--- src/rtl/wb_burst_master.sv ---
// wb_burst_master: Wishbone B4 incrementing-burst master with retry/abort status.
// Optional abort on a silent slave: define WB_BURST_MASTER_TIMEOUT_EN.
module wb_burst_master #(
  parameter int DW        = 32,
  parameter int AW        = 32,
  parameter int MAX_BURST = 16,
  parameter int RETRY_MAX = 3,
  parameter int TIMEOUT   = 255
) (
  input  logic                       wb_clk,
  input  logic                       wb_rst,
  output logic [AW-1:0]              wb_adr_o,
  output logic [DW-1:0]              wb_dat_o,
  output logic [DW/8-1:0]            wb_sel_o,
  output logic                       wb_we_o,
  output logic                       wb_cyc_o,
  output logic                       wb_stb_o,
  output logic [2:0]                 wb_cti_o,
  output logic [1:0]                 wb_bte_o,
  input  logic [DW-1:0]              wb_dat_i,
  input  logic                       wb_ack_i,
  input  logic                       wb_err_i,
  input  logic                       wb_rty_i,
  input  logic                       start,
  input  logic [AW-1:0]              address,
  input  logic [DW/8-1:0]            selection,
  input  logic                       write,
  input  logic [$clog2(MAX_BURST):0] length,
  input  logic [DW-1:0]              wr_data,
  output logic                       wr_pop,
  output logic [DW-1:0]              rd_data,
  output logic                       rd_valid,
  output logic                       active,
  output logic                       done,
  output logic [1:0]                 error_code
);

  localparam int SW = DW / 8;
  localparam int LW = $clog2(MAX_BURST) + 1;
  localparam int RW = $clog2(RETRY_MAX + 2);
  localparam logic [RW-1:0] RMAX = RW'(RETRY_MAX);

  typedef enum logic [1:0] {
    S_IDLE,
    S_BUS,
    S_BACKOFF,
    S_DONE
  } state_t;

  state_t        state;
  state_t        state_nx;
  logic [AW-1:0] adr_q;
  logic [SW-1:0] sel_q;
  logic          we_q;
  logic          single_q;
  logic [LW-1:0] beats_q;
  logic [LW-1:0] len_eff;
  logic [RW-1:0] retry_q;
  logic [1:0]    code_q;
  logic          bus;
  logic          take;
  logic          ack_ok;
  logic          rty_hit;
  logic          err_hit;
  logic          tmo_hit;
  logic          last;
  logic          retry_over;

  assign bus        = (state == S_BUS);
  assign take       = (state == S_IDLE) & start;
  assign err_hit    = bus & wb_err_i;
  assign rty_hit    = bus & ~wb_err_i & wb_rty_i;
  assign ack_ok     = bus & ~wb_err_i & ~wb_rty_i & wb_ack_i;
  assign last       = (beats_q == LW'(1));
  assign retry_over = (retry_q >= RMAX);

  assign wb_adr_o   = adr_q;
  assign wb_bte_o   = 2'b00;
  assign error_code = code_q;

`ifdef WB_BURST_MASTER_TIMEOUT_EN
  localparam logic [31:0] TLIM = 32'(TIMEOUT - 1);
  logic [31:0] tmo_q;
  logic        silent;

  assign silent  = bus & ~wb_ack_i & ~wb_err_i & ~wb_rty_i;
  assign tmo_hit = silent & (tmo_q == TLIM);

  // count silent bus cycles; any response or leaving BUS restarts it
  always_ff @(posedge wb_clk or negedge wb_rst) begin
    if (!wb_rst) begin
      tmo_q <= '0;
    end else if (silent) begin
      tmo_q <= tmo_q + 32'd1;
    end else begin
      tmo_q <= '0;
    end
  end
`else
  logic unused_tmo;
  assign unused_tmo = ^TIMEOUT;
  assign tmo_hit    = 1'b0;
`endif

  // zero-length means one beat, oversize requests clamp to a full burst
  always_comb begin
    len_eff = length;
    if (length == '0) begin
      len_eff = LW'(1);
    end else if (length > LW'(MAX_BURST)) begin
      len_eff = LW'(MAX_BURST);
    end
  end

  // state register
  always_ff @(posedge wb_clk or negedge wb_rst) begin
    if (!wb_rst) begin
      state <= S_IDLE;
    end else begin
      state <= state_nx;
    end
  end

  // next state and bus/user strobes; err beats rty beats ack
  always_comb begin
    state_nx = state;
    wb_cyc_o = 1'b0;
    wb_stb_o = 1'b0;
    wb_we_o  = 1'b0;
    wb_sel_o = '0;
    wb_dat_o = '0;
    wb_cti_o = 3'b000;
    wr_pop   = 1'b0;
    active   = 1'b0;
    done     = 1'b0;
    unique case (state)
      S_IDLE: begin
        if (start) state_nx = S_BUS;
      end
      S_BUS: begin
        active   = 1'b1;
        wb_cyc_o = 1'b1;
        wb_stb_o = 1'b1;
        wb_we_o  = we_q;
        wb_sel_o = sel_q;
        wb_dat_o = we_q ? wr_data : '0;
        wb_cti_o = single_q ? 3'b000 :
                   (last ? 3'b111 : 3'b010);
        wr_pop   = ack_ok & we_q;
        if (err_hit || tmo_hit) begin
          state_nx = S_DONE;
        end else if (rty_hit) begin
          state_nx = retry_over ? S_DONE : S_BACKOFF;
        end else if (ack_ok && last) begin
          state_nx = S_DONE;
        end
      end
      S_BACKOFF: begin
        active   = 1'b1;
        state_nx = S_BUS;
      end
      S_DONE: begin
        done     = 1'b1;
        state_nx = S_IDLE;
      end
      default: state_nx = S_IDLE;
    endcase
  end

  // command latch, beat bookkeeping, read capture and status
  always_ff @(posedge wb_clk or negedge wb_rst) begin
    if (!wb_rst) begin
      adr_q    <= '0;
      sel_q    <= '0;
      we_q     <= 1'b0;
      single_q <= 1'b0;
      beats_q  <= '0;
      retry_q  <= '0;
      code_q   <= 2'b00;
      rd_data  <= '0;
      rd_valid <= 1'b0;
    end else begin
      rd_valid <= 1'b0;
      unique case (1'b1)
        take: begin
          adr_q    <= address;
          sel_q    <= selection;
          we_q     <= write;
          beats_q  <= len_eff;
          single_q <= (len_eff == LW'(1));
          retry_q  <= '0;
          code_q   <= 2'b00;
        end
        ack_ok: begin
          adr_q   <= adr_q + AW'(SW);
          beats_q <= beats_q - LW'(1);
          if (!we_q) begin
            rd_data  <= wb_dat_i;
            rd_valid <= 1'b1;
          end
        end
        err_hit: begin
          code_q <= 2'b01;
        end
        rty_hit: begin
          if (retry_over) begin
            code_q <= 2'b10;
          end else begin
            retry_q <= retry_q + RW'(1);
          end
        end
        tmo_hit: begin
          code_q <= 2'b11;
        end
        default: ;
      endcase
    end
  end

endmodule
--- config.mk ---
export PLATFORM = asap7
export DESIGN_NAME = wb_burst_master
export DESIGN_NICKNAME = d
export VERILOG_FILES = /design/src/rtl/wb_burst_master.sv
export SDC_FILE = /design/constraint.sdc
export NUM_CORES = 1
export LEC_CHECK = 0
export BUFFER_PORTS_ARGS = -buffer_cell BUFx2_ASAP7_75t_R
export CELL_PAD_IN_SITES_DETAIL_PLACEMENT = 1
export CELL_PAD_IN_SITES_GLOBAL_PLACEMENT = 1
export CORE_MARGIN = 0.75
export CORE_UTILIZATION = 40
export CORNER = BC
export DETAILED_ROUTE_END_ITERATION = 10
export HOLD_SLACK_MARGIN = 3.0
export PLACE_DENSITY_LB_ADDON = 0.05
export SETUP_SLACK_MARGIN = 30.0
export SYNTH_ARGS = -nofsm -noshare
export SYNTH_HDL_FRONTEND = slang
export SYNTH_SLANG_ARGS = --single-unit
--- constraint.sdc ---
# times in ps, capacitances in fF
create_clock -name wb_clk -period 470 [get_ports wb_clk]
set_input_delay 47 -clock wb_clk [delete_from_list [all_inputs] [get_ports wb_clk]]
set_output_delay 47 -clock wb_clk [all_outputs]
set_load 5 [all_outputs]
Yosys cells after proc, flatten, opt, wreduce, memory -nomap -nowiden. Index checks and enable logic that the tools add are counted.

Bits of input ports: 112. Register bits: 83.

Equality and inequality tests: 9. Reductions and logical operators: 11. Muxes and demuxes: 27. Bitwise operators: 10. $lt $le $gt $ge: 2. Add/sub/neg operators: 3.

Operators with widths (number): $mux W32 (2); $pmux W32 S2 (1); $add A32 B3 Y32 const B (1); $mux W3 (4); $eq A5 B1 Y1 const B (2); $mux W2 (5); $mux W5 (2); $pmux W5 S2 (1); $mux W1 (8); $pmux W2 S4 (1); $reduce_and A2 Y1 (4); $and A1 B1 Y1 (7); $pmux W2 S3 (1); $pmux W3 S2 (1); $gt A5 B5 Y1 const B (1); $logic_not A5 Y1 (1); $sub A5 B1 Y5 const B (1); $eq A2 B2 Y1 const B (2); $mux W4 (1); $ne A2 B2 Y1 const B (2); $ne A4 B1 Y1 const B (1); $reduce_bool A2 Y1 (2); $add A3 B1 Y3 const B (1); $ge A3 B2 Y1 const B (1); 7 further kinds (9).

Longest topological paths before layout. Gate-level depths: netlist of run 1.

Depth in word-level cells: 9. Mapped depth: 7.

Worst setup path after synthesis of run 1. Ideal clock, no wire load.

Path type: register -> output. From: register state[0]. To: output wb_dat_o[22]. Arrival: 180.6 ps. Stages on the path, launching flop included: 6. Slack: 242.4 ps. Path buffers: 1. Required time: 423.0 ps. Cells stage by stage: DFFASRHQNx1 > INVx2 > NAND2x1 > NOR2x1 > BUFx2 > AND2x2.

Longest elaborated chain between the ends: 2.

RTL lines: start, declared (RTL line 50) `state_t state;`; start signal, assigned (RTL line 120) `state <= state_nx;`; $eq A2 B1 Y1 (RTL line 136) `unique case (state)`; $mux W32 (RTL line 136); end, declared (RTL line 13) `output logic [DW-1:0] wb_dat_o,`.

No other way between the ends.

Final worst setup path of run 1.
From: register state[0]. To: output wb_dat_o[21].

Same word-level chain as after synthesis.

==> results list, run 1 <==
- Clock latency at the later pin of the worst-skew pair: about 48 ps
- Post-CTS timing repair inserted 0 buffers for setup.
* Maximum clock rate: 2900 MHz
* Floorplan die area: 212 µm²
- In this run the cell area of the synthesized design comes to 68.1 µm².
- Summed over all cells, the static leakage comes to about 44 nW.
- For this design, the sink count on the clock tree is between 80 and 90.
* Max FO, Critical Path: 33
* Commonest non-fill, non-tap cells in the layout: 225 x BUFx2_ASAP7_75t_R, 85 x INVx1_ASAP7_75t_R, 83 x DFFASRHQNx1_ASAP7_75t_R, 83 x TIEHIx1_ASAP7_75t_R, 70 x AO21x1_ASAP7_75t_R
- Dividing the detail-routed wire length by the instance count gives approximately 2.1 µm.
* Weighted congestion at the end of routability-driven global placement: just under 0.6
* Number of buffers and inverters on the critical path: 2
- The initial utilization of the core area, before any placement, comes to 0.404.
- Global-route wire length before repair: between 2 and 3 mm
- Average footprint of a synthesized cell: approximately 0.13 µm²
- In this run, distinct cell masters in the synthesized netlist total 40.
- Arr. time, crit path: just under 300 ps
- IR Drop Worst-Case VDD: 3130 µV
- Clk buf depth: 2
* Number of top-level design ports: 226
* Max H-tree Level: 3
* Number of diodes: 0
- The min-delay analysis places its worst path in the category in -> reg.
* Critical Path Source Type: register
- The count of final max-slew check failures came to 0.
- For the worst setup path, the data required time is 423 ps.
* Total GRT Usage: 0.107
- Net count reported at finish: roughly 910
- Critical Setup Path Class: reg -> out
- Counting flops with an async set or reset pin after synthesis yields a share of 1.00.
* Number of buffer cells added on primary ports: between 200 and 250
* Type of element capturing the critical path: output pin
- The root buffer cell chosen for the clock tree is BUFx4_ASAP7_75t_R.
- Area taken by multi-input logic gates: a little over 30 µm²
- The completed layout was analyzed and its total power is around 1.7 mW.
- HPWL Detailed: 1.44 mm
- Count of hold buffers inserted by post-cts repair: 0
* Number of warnings printed during yosys synthesis: 1
* Max stage delay cell, worst path: NOR2x1_ASAP7_75t_R
* Hold violation count in the final report: 0
* Area of all sequential standard cells: between 30 and 40 µm²
* Endpoints failing setup: 0
- Number of gates given a new drive strength after cts: 0
- Row generation in the floorplan step produced 48 rows.
- Chip height: between 10 and 15 µm
- After floorplanning, the core was sized to cover around 170 µm².
- The tool flagged a number of max-cap violations equal to 0.
* Antenna Violating Nets Remaining: 0
- Number of buffers created by CTS: 9
- Counting flops and latches in the post-synthesis netlist gives 83.
- Clock-pin slew on the worst setup and hold paths: between 15 and 20 ps
- Broken down by cell family, the worst path's largest delay share belongs to simple AND/OR/NAND/NOR gates.
- Total negative slack: 0 ps
* Leading cell type in the layout, fill and taps excluded: BUFx2_ASAP7_75t_R
- Layout cell share with drive strength beyond 1: 0.413
* Outcome: finished, final reports clean
- Filler Cells Inserted: between 1,000 and 1,500
- Routed vias: 5,913
* Fin crit share: 0.733
* Ordered cell list for the critical path: INVx2, NAND2x1, NOR2x1, AND2x2, BUFx2
* Clock tree from TritonCTS: done
* Total detailed-routing wirelength: roughly 1.9 mm
* End-of-flow core utilization: 0.536
- Setup repair after global routing left no endpoint under its margin.
- The most used flip-flop cell after synthesis is DFFASRHQNx1_ASAP7_75t_R.
- Count of routing violations after the opening detailed-route iteration: 185
* Largest net degree at the start of global routing: 46
- The cell count after synthesis came out at 508.
* Clk_skew: between 3 and 4 ps
- Total power divided by cell area: 18,500 nW/µm²
- For the pin with the worst max-slew slack, the measured transition is ~160 ps.
- Before antenna repair, the detailed router went through 4 iterations.
- On the worst path, the slowest cell contributes a delay of between 70 and 80 ps.
- Summed over all layers, the global routing overflow is 0.
* Vias in the first global route: slightly below 6,000
- Relative slew margins: 0.486
- Routed via count divided by cell count: ~6.6
- DRC violation count after routing: 0
- Compared with the post-synthesis result, the final layout area differs by 32.6%.
- Hold WS: about 9.5 ps
- Of the synthesized area, sequential elements account for 0.462.
- From left edge to right edge, the die measures ~15 µm.
* Clock period minus final worst setup slack: 344 ps
[synth_stat cells, types with 4 or more instances]
cell | count | share of area
NOR2x1_ASAP7_75t_R | 60 | 0.077
AND2x2_ASAP7_75t_R | 44 | 0.057
OR5x1_ASAP7_75t_R | 4 | 0.0069
AO221x1_ASAP7_75t_R | 7 | 0.015
AOI21x1_ASAP7_75t_R | 4 | 0.0069
NAND2x1_ASAP7_75t_R | 5 | 0.0064
OR3x1_ASAP7_75t_R | 16 | 0.021
OA21x2_ASAP7_75t_R | 6 | 0.0090
AO21x1_ASAP7_75t_R | 70 | 0.090
DFFASRHQNx1_ASAP7_75t_R | 83 | 0.46
AO32x1_ASAP7_75t_R | 15 | 0.026
BUFx3_ASAP7_75t_R | 5 | 0.0064
INVx1_ASAP7_75t_R | 85 | 0.055
OR2x2_ASAP7_75t_R | 11 | 0.014
OA211x2_ASAP7_75t_R | 12 | 0.021
OR4x1_ASAP7_75t_R | 15 | 0.022
BUFx2_ASAP7_75t_R | 22 | 0.024
OAI21x1_ASAP7_75t_R | 6 | 0.010
[flip-flops by register name, summed over array words and instances, names as in the netlist]
signal,count
beats_q,5
rd_valid,1
wb_adr_o,32
error_code,2
retry_q,3
sel_q,4
rd_data,32
single_q,1
state,2
we_q,1
[kinds of logic (layout without fill, tap and decap cells)]
logic type,count (synthesis),count (layout),synth area share
buffers and inverters,116,329,0.0927
flip-flops,83,83,0.462
XOR/XNOR,4,4,0.00963
AND/OR/NAND/NOR,175,175,0.238
other,2,85,0.00128
AO/OA/AOI/OAI,128,128,0.196
[layout make-up]
| cell class | instances | area share |
|---|---|---|
| clock inverters | 3 | 0.00274 |
| clock buffers | 13 | 0.0163 |
| flip-flops and latches | 83 | 0.348 |
| tie cells | 85 | 0.0412 |
| well taps | 96 | 0.0310 |
| multi-input cells | 307 | 0.335 |
| repair buffers | 227 | 0.184 |
| inverters | 86 | 0.0418 |
[worst paths after layout]
| kind | depth (start not counted) | from | slack, ps | endpoint |
|---|---|---|---|---|
| min in group asynchronous | 1 | wb_rst | 20 | rd_data[5] |
| min reg2reg | 1 | single_q | 41 | single_q |
| min | 2 | wb_dat_i[10] | 10 | rd_data[10] |
| max | 5 | state[0] | 126 | wb_dat_o[21] |
| max reg2reg | 6 | state[0] | 197 | rd_data[1] |
| max in group asynchronous | 2 | wb_rst | 360 | rd_data[13] |
[where the power goes]
group | total [mW] | switching (mW) | internal, mW
clock network | 0.172 | 0.0928 | 0.0789
registers | 0.576 | 0.131 | 0.445
logic | 0.925 | 0.531 | 0.393
[layer usage]
| layer | GRT usage | up-vias | routed length (µm) | share of wire |
|---|---|---|---|---|
| M1 | - | 2191 | - | - |
| M2 | 0.219 | 3167 | 656 | 0.35 |
| M3 | 0.218 | 391 | 919 | 0.49 |
| M4 | 0.0392 | 164 | 169 | 0.090 |
| M5 | 0.0502 | 0 | 123 | 0.066 |
| M6 | 0 | 0 | 0 | 0 |
| M7 | 0 | - | 0 | 0 |
[per-stage QoR]
| step | setup slack [ps] | cell area [µm²] | cells |
|---|---|---|---|
| after floorplan | 242 | 71.7 | 591 |
| after global placement | 190 | 88.6 | 884 |
| after detailed placement | 178 | 88.6 | 884 |
| after CTS | 123 | 90.3 | 900 |
| after global routing | 106 | 90.3 | 900 |
| final | 126 | 90.3 | 900 |
Power figures use the tool's default switching activity.
==> inputs of run 2 (changes only) <==
- CORE_UTILIZATION: 40 -> 34
- clock period: 470 -> 295 ps (I/O delays scaled with it)
==> results list, run 2 (synthesis gave the netlist of run 1 again) <==
- Filler Cells Inserted: 1,499 (was 1,287)
- Timing would allow up to 3930 MHz.
- Clk_skew: 4.91 ps (was 3.15 ps)
- The maximum number of pins on one net before global-route repair is 40 (was 46).
- Total GRT Usage: 0.101 (was 0.107)
- Mean routed wirelength per cell: 2.00 µm (was 2.08 µm)
- Critical Path Source Type: register (unchanged)
- Reported net switching power: 1.24 mW (was 0.755 mW)
- IR Drop Worst-Case VDD: 5070 µV (was 3130 µV)
- Clock-pin slew on the worst setup and hold paths: 20 ps (was 19 ps)
- Setup repair after global routing missed its margin: no (unchanged).
- Post-Place Worst Slack: 41.2 ps (was 178 ps)
- Weighted congestion at the end of routability-driven global placement: 0.577 (was 0.586)
- Wl on M2: 755 µm (was 656 µm)
- Global-route congestion overflow total: 0 (unchanged)
* Outcome: finished, final reports clean (unchanged)
* Switching part of the total power: 0.457 (was 0.452)
* Clock network fraction of design power: 0.099 (was 0.103)
- The max-cap check violation count was 0 (unchanged).
- Routed vias: 6,497 (was 5,913)
* Relative slew margins: 0.579 (was 0.486)
- The global-route wire length before repair is 3.18 mm (was 2.89 mm).
* Max FO, Critical Path: 12 (was 33)
- The clock latency of the later-clocked register in the worst-skew pair came to 50 ps (was 48 ps).
- The worst endpoint data arrival time was 225 ps (was 297 ps).
- Total detailed-routing wirelength: 2.05 mm (was 1.87 mm)
- Routed via count divided by cell count: 6.33 (was 6.57)
* Register share of total power: 0.336 (was 0.344)
* Layout cell share with drive strength beyond 1: 0.489 (was 0.413)
- The worst path needs ~250 ps of the cycle, external delays included.
- Standard-cell row count: 52 (was 48)
- M4 routed WL: 143 µm (was 169 µm)
- The chip height came to 15.7 µm (was 14.5 µm).
- Data required time of the worst path: 266 ps (was 423 ps)
- The internal power contribution came to 1.47 mW (was 0.917 mW).
- The critical path class was reg -> out (unchanged).
* Router iterations before antenna repair: 4 (unchanged)
- Endpoints failing setup: 0 (unchanged)
- Count of routing violations after the opening detailed-route iteration: 187 (was 185)
- Growth of design area from synthesis to finish: 46.1% (was 32.6%)
* Post-layout instance count excluding filler cells: 1,027 (was 900)
- The highest-delay cell along the critical path is OR5x2_ASAP7_75t_R (was NOR2x1_ASAP7_75t_R).
- The total number of nets in the final design is 1,030 (was 911).
* Number of top-level design ports: 226 (unchanged)
- The instance area at placement is 89.3 µm² (was 88.6 µm²).
- Total power divided by cell area: 27,300 nW/µm² (was 18,500 nW/µm²)
- The combinational fraction of design power came to 0.565 (was 0.553).
- The final cell area excluding filler cells is 99.5 µm² (was 90.3 µm²).
- Width of the die: 15.7 µm (was 14.5 µm)
- The classification of the worst-slack hold path was in -> reg (unchanged).
* Commonest non-fill, non-tap cells in the layout: 334 x BUFx2_ASAP7_75t_R, 85 x INVx1_ASAP7_75t_R, 83 x DFFASRHQNx1_ASAP7_75t_R, 83 x TIEHIx1_ASAP7_75t_R, 70 x AO21x1_ASAP7_75t_R (was 225 x BUFx2_ASAP7_75t_R, 85 x INVx1_ASAP7_75t_R, 83 x DFFASRHQNx1_ASAP7_75t_R, 83 x TIEHIx1_ASAP7_75t_R, 70 x AO21x1_ASAP7_75t_R)
- Slack of the worst reg-to-reg path: 54 ps (was 197 ps)
- Routed length on M3: 1.04 mm (was 919 µm)
- Delay of the slowest cell on the worst path: 61 ps (was 73 ps)
- Leading cell type in the layout, fill and taps excluded: BUFx2_ASAP7_75t_R (unchanged)
- Max H-tree Level: 3 (unchanged)
- The number of antenna-violating nets in the routed design came to 0 (unchanged).
- Of the available clock period, the critical path in the final layout requires 0.864.
- Number of buffer cells added on primary ports: 223 (unchanged)
* Placed insts: 896 (was 884)
- Ordered cell list for the critical path: INVx1, OR5x2, NOR2x1, BUFx2 (was INVx2, NAND2x1, NOR2x1, AND2x2, BUFx2).
* Root Buffer: BUFx4_ASAP7_75t_R (unchanged)
* Floorplan die area: 245 µm² (was 212 µm²)
* CTS sink count: 83 (unchanged)
* Clk buf depth: 2 (unchanged)
- The sum of negative setup slack came to 0 ps (unchanged).
- Vias in the first global route: 6,582 (was 5,873)
- The post-route DRC violation count is 0 (unchanged).
- Minimum setup slack in the final design: 40.2 ps (was 126 ps)
- The total CTS buffers is 9 (unchanged).
- The count of final max-slew check failures was 0 (unchanged).
- Clock tree from TritonCTS: done (unchanged)
* CORE AREA: 198 µm² (was 169 µm²)
- The initial core utilization is 0.344 (was 0.404).
* Type of element capturing the critical path: output pin (unchanged)
- HPWL Detailed: 1.48 mm (was 1.44 mm)
- The final hold violation count is 0 (unchanged).
- The pin slew with the least headroom to its limit was 135 ps (was 165 ps).
* Number of diodes: 0 (unchanged)
- Leak pwr: 49.4 nW (was 43.7 nW)
* Power consumption: 2.71 mW (was 1.67 mW)
-- run 2: cell count changes in the layout (fill, tap and decap cells not counted) --
cell | previous run | this run
BUFx4f_ASAP7_75t_R | 0 | 1
INVx3_ASAP7_75t_R | 2 | 1
BUFx2_ASAP7_75t_R | 225 | 334
NAND2x1_ASAP7_75t_R | 5 | 4
INVx5_ASAP7_75t_R | 1 | 4
BUFx6f_ASAP7_75t_R | 0 | 2
OR5x1_ASAP7_75t_R | 4 | 5
NAND2x2_ASAP7_75t_R | 0 | 1
BUFx12_ASAP7_75t_R | 1 | 0
INVx4_ASAP7_75t_R | 0 | 1
BUFx3_ASAP7_75t_R | 4 | 8
-- run 2: layer usage --
layer / track usage / up-vias / part of all wire
M1: - / 2432 / -
M2: 0.212 / 3496 / 0.37
M3: 0.216 / 412 / 0.50
M4: 0.0239 / 157 / 0.070
M5: 0.0400 / 0 / 0.057
M6: 0 / 0 / 0
M7: 0 / - / 0
-- run 2: path summary, 6_finish.rpt --
kind,startpoint,to,cells past startpoint
worst max-delay path,state[1],wr_pop,4
worst min-delay path,address[30],wb_adr_o[30],4
worst max register to register,wb_adr_o[2],wb_adr_o[31],5
worst min register to register,single_q,single_q,1
max in group asynchronous,wb_rst,wb_adr_o[19],3
min in group asynchronous,wb_rst,rd_data[12],2
-- run 2: layout make-up --
type / instances / area [µm²] / share of cell area
Clock buffer: 10 / 1.09 / 0.0110
Clock inverter: 6 / 0.569 / 0.00571
Inverter: 86 / 3.78 / 0.0379
Multi-Input combinational cell: 308 / 30.4 / 0.306
Sequential cell: 83 / 31.5 / 0.316
Tap cell: 104 / 3.03 / 0.0305
Tie cell: 85 / 3.72 / 0.0374
Timing Repair Buffer: 345 / 25.5 / 0.256
-- run 2: critical path: cells and delay by family (launching register included) --
kind	cells	cell delay (ps)
buf+inv	2	44
flops	1	57
simple gates	2	73
-- run 2: timing repair --
item                                    4_1_cts  5_1_grt
gates cloned                                  1        0
pin swaps                                     1        0
hold endpoints to repair                     69       10
setup buffers                                 3        0
hold buffers                                101       10
endpoints found under the setup margin       34       19
gates resized for setup                       1        1
-- run 2: through the flow --
step,utilization,hold WS (ps)
2_1_floorplan,-,12.6
3_3_place_gp,0.451,40.5
3_5_place_dp,0.451,40.6
4_1_cts,0.499,3.00
5_1_grt,0.503,3.00
6_report,0.503,4.87
-- run 2: power groups by stage --
stage	registers, mW	logic [mW]	clock network (mW)
2_1_floorplan	0.889	1.13	0
3_3_place_gp	0.924	1.47	0
3_5_place_dp	0.930	1.48	0
4_1_cts	0.911	1.54	0.276
5_1_grt	0.926	1.59	0.288
6_report	0.911	1.53	0.270
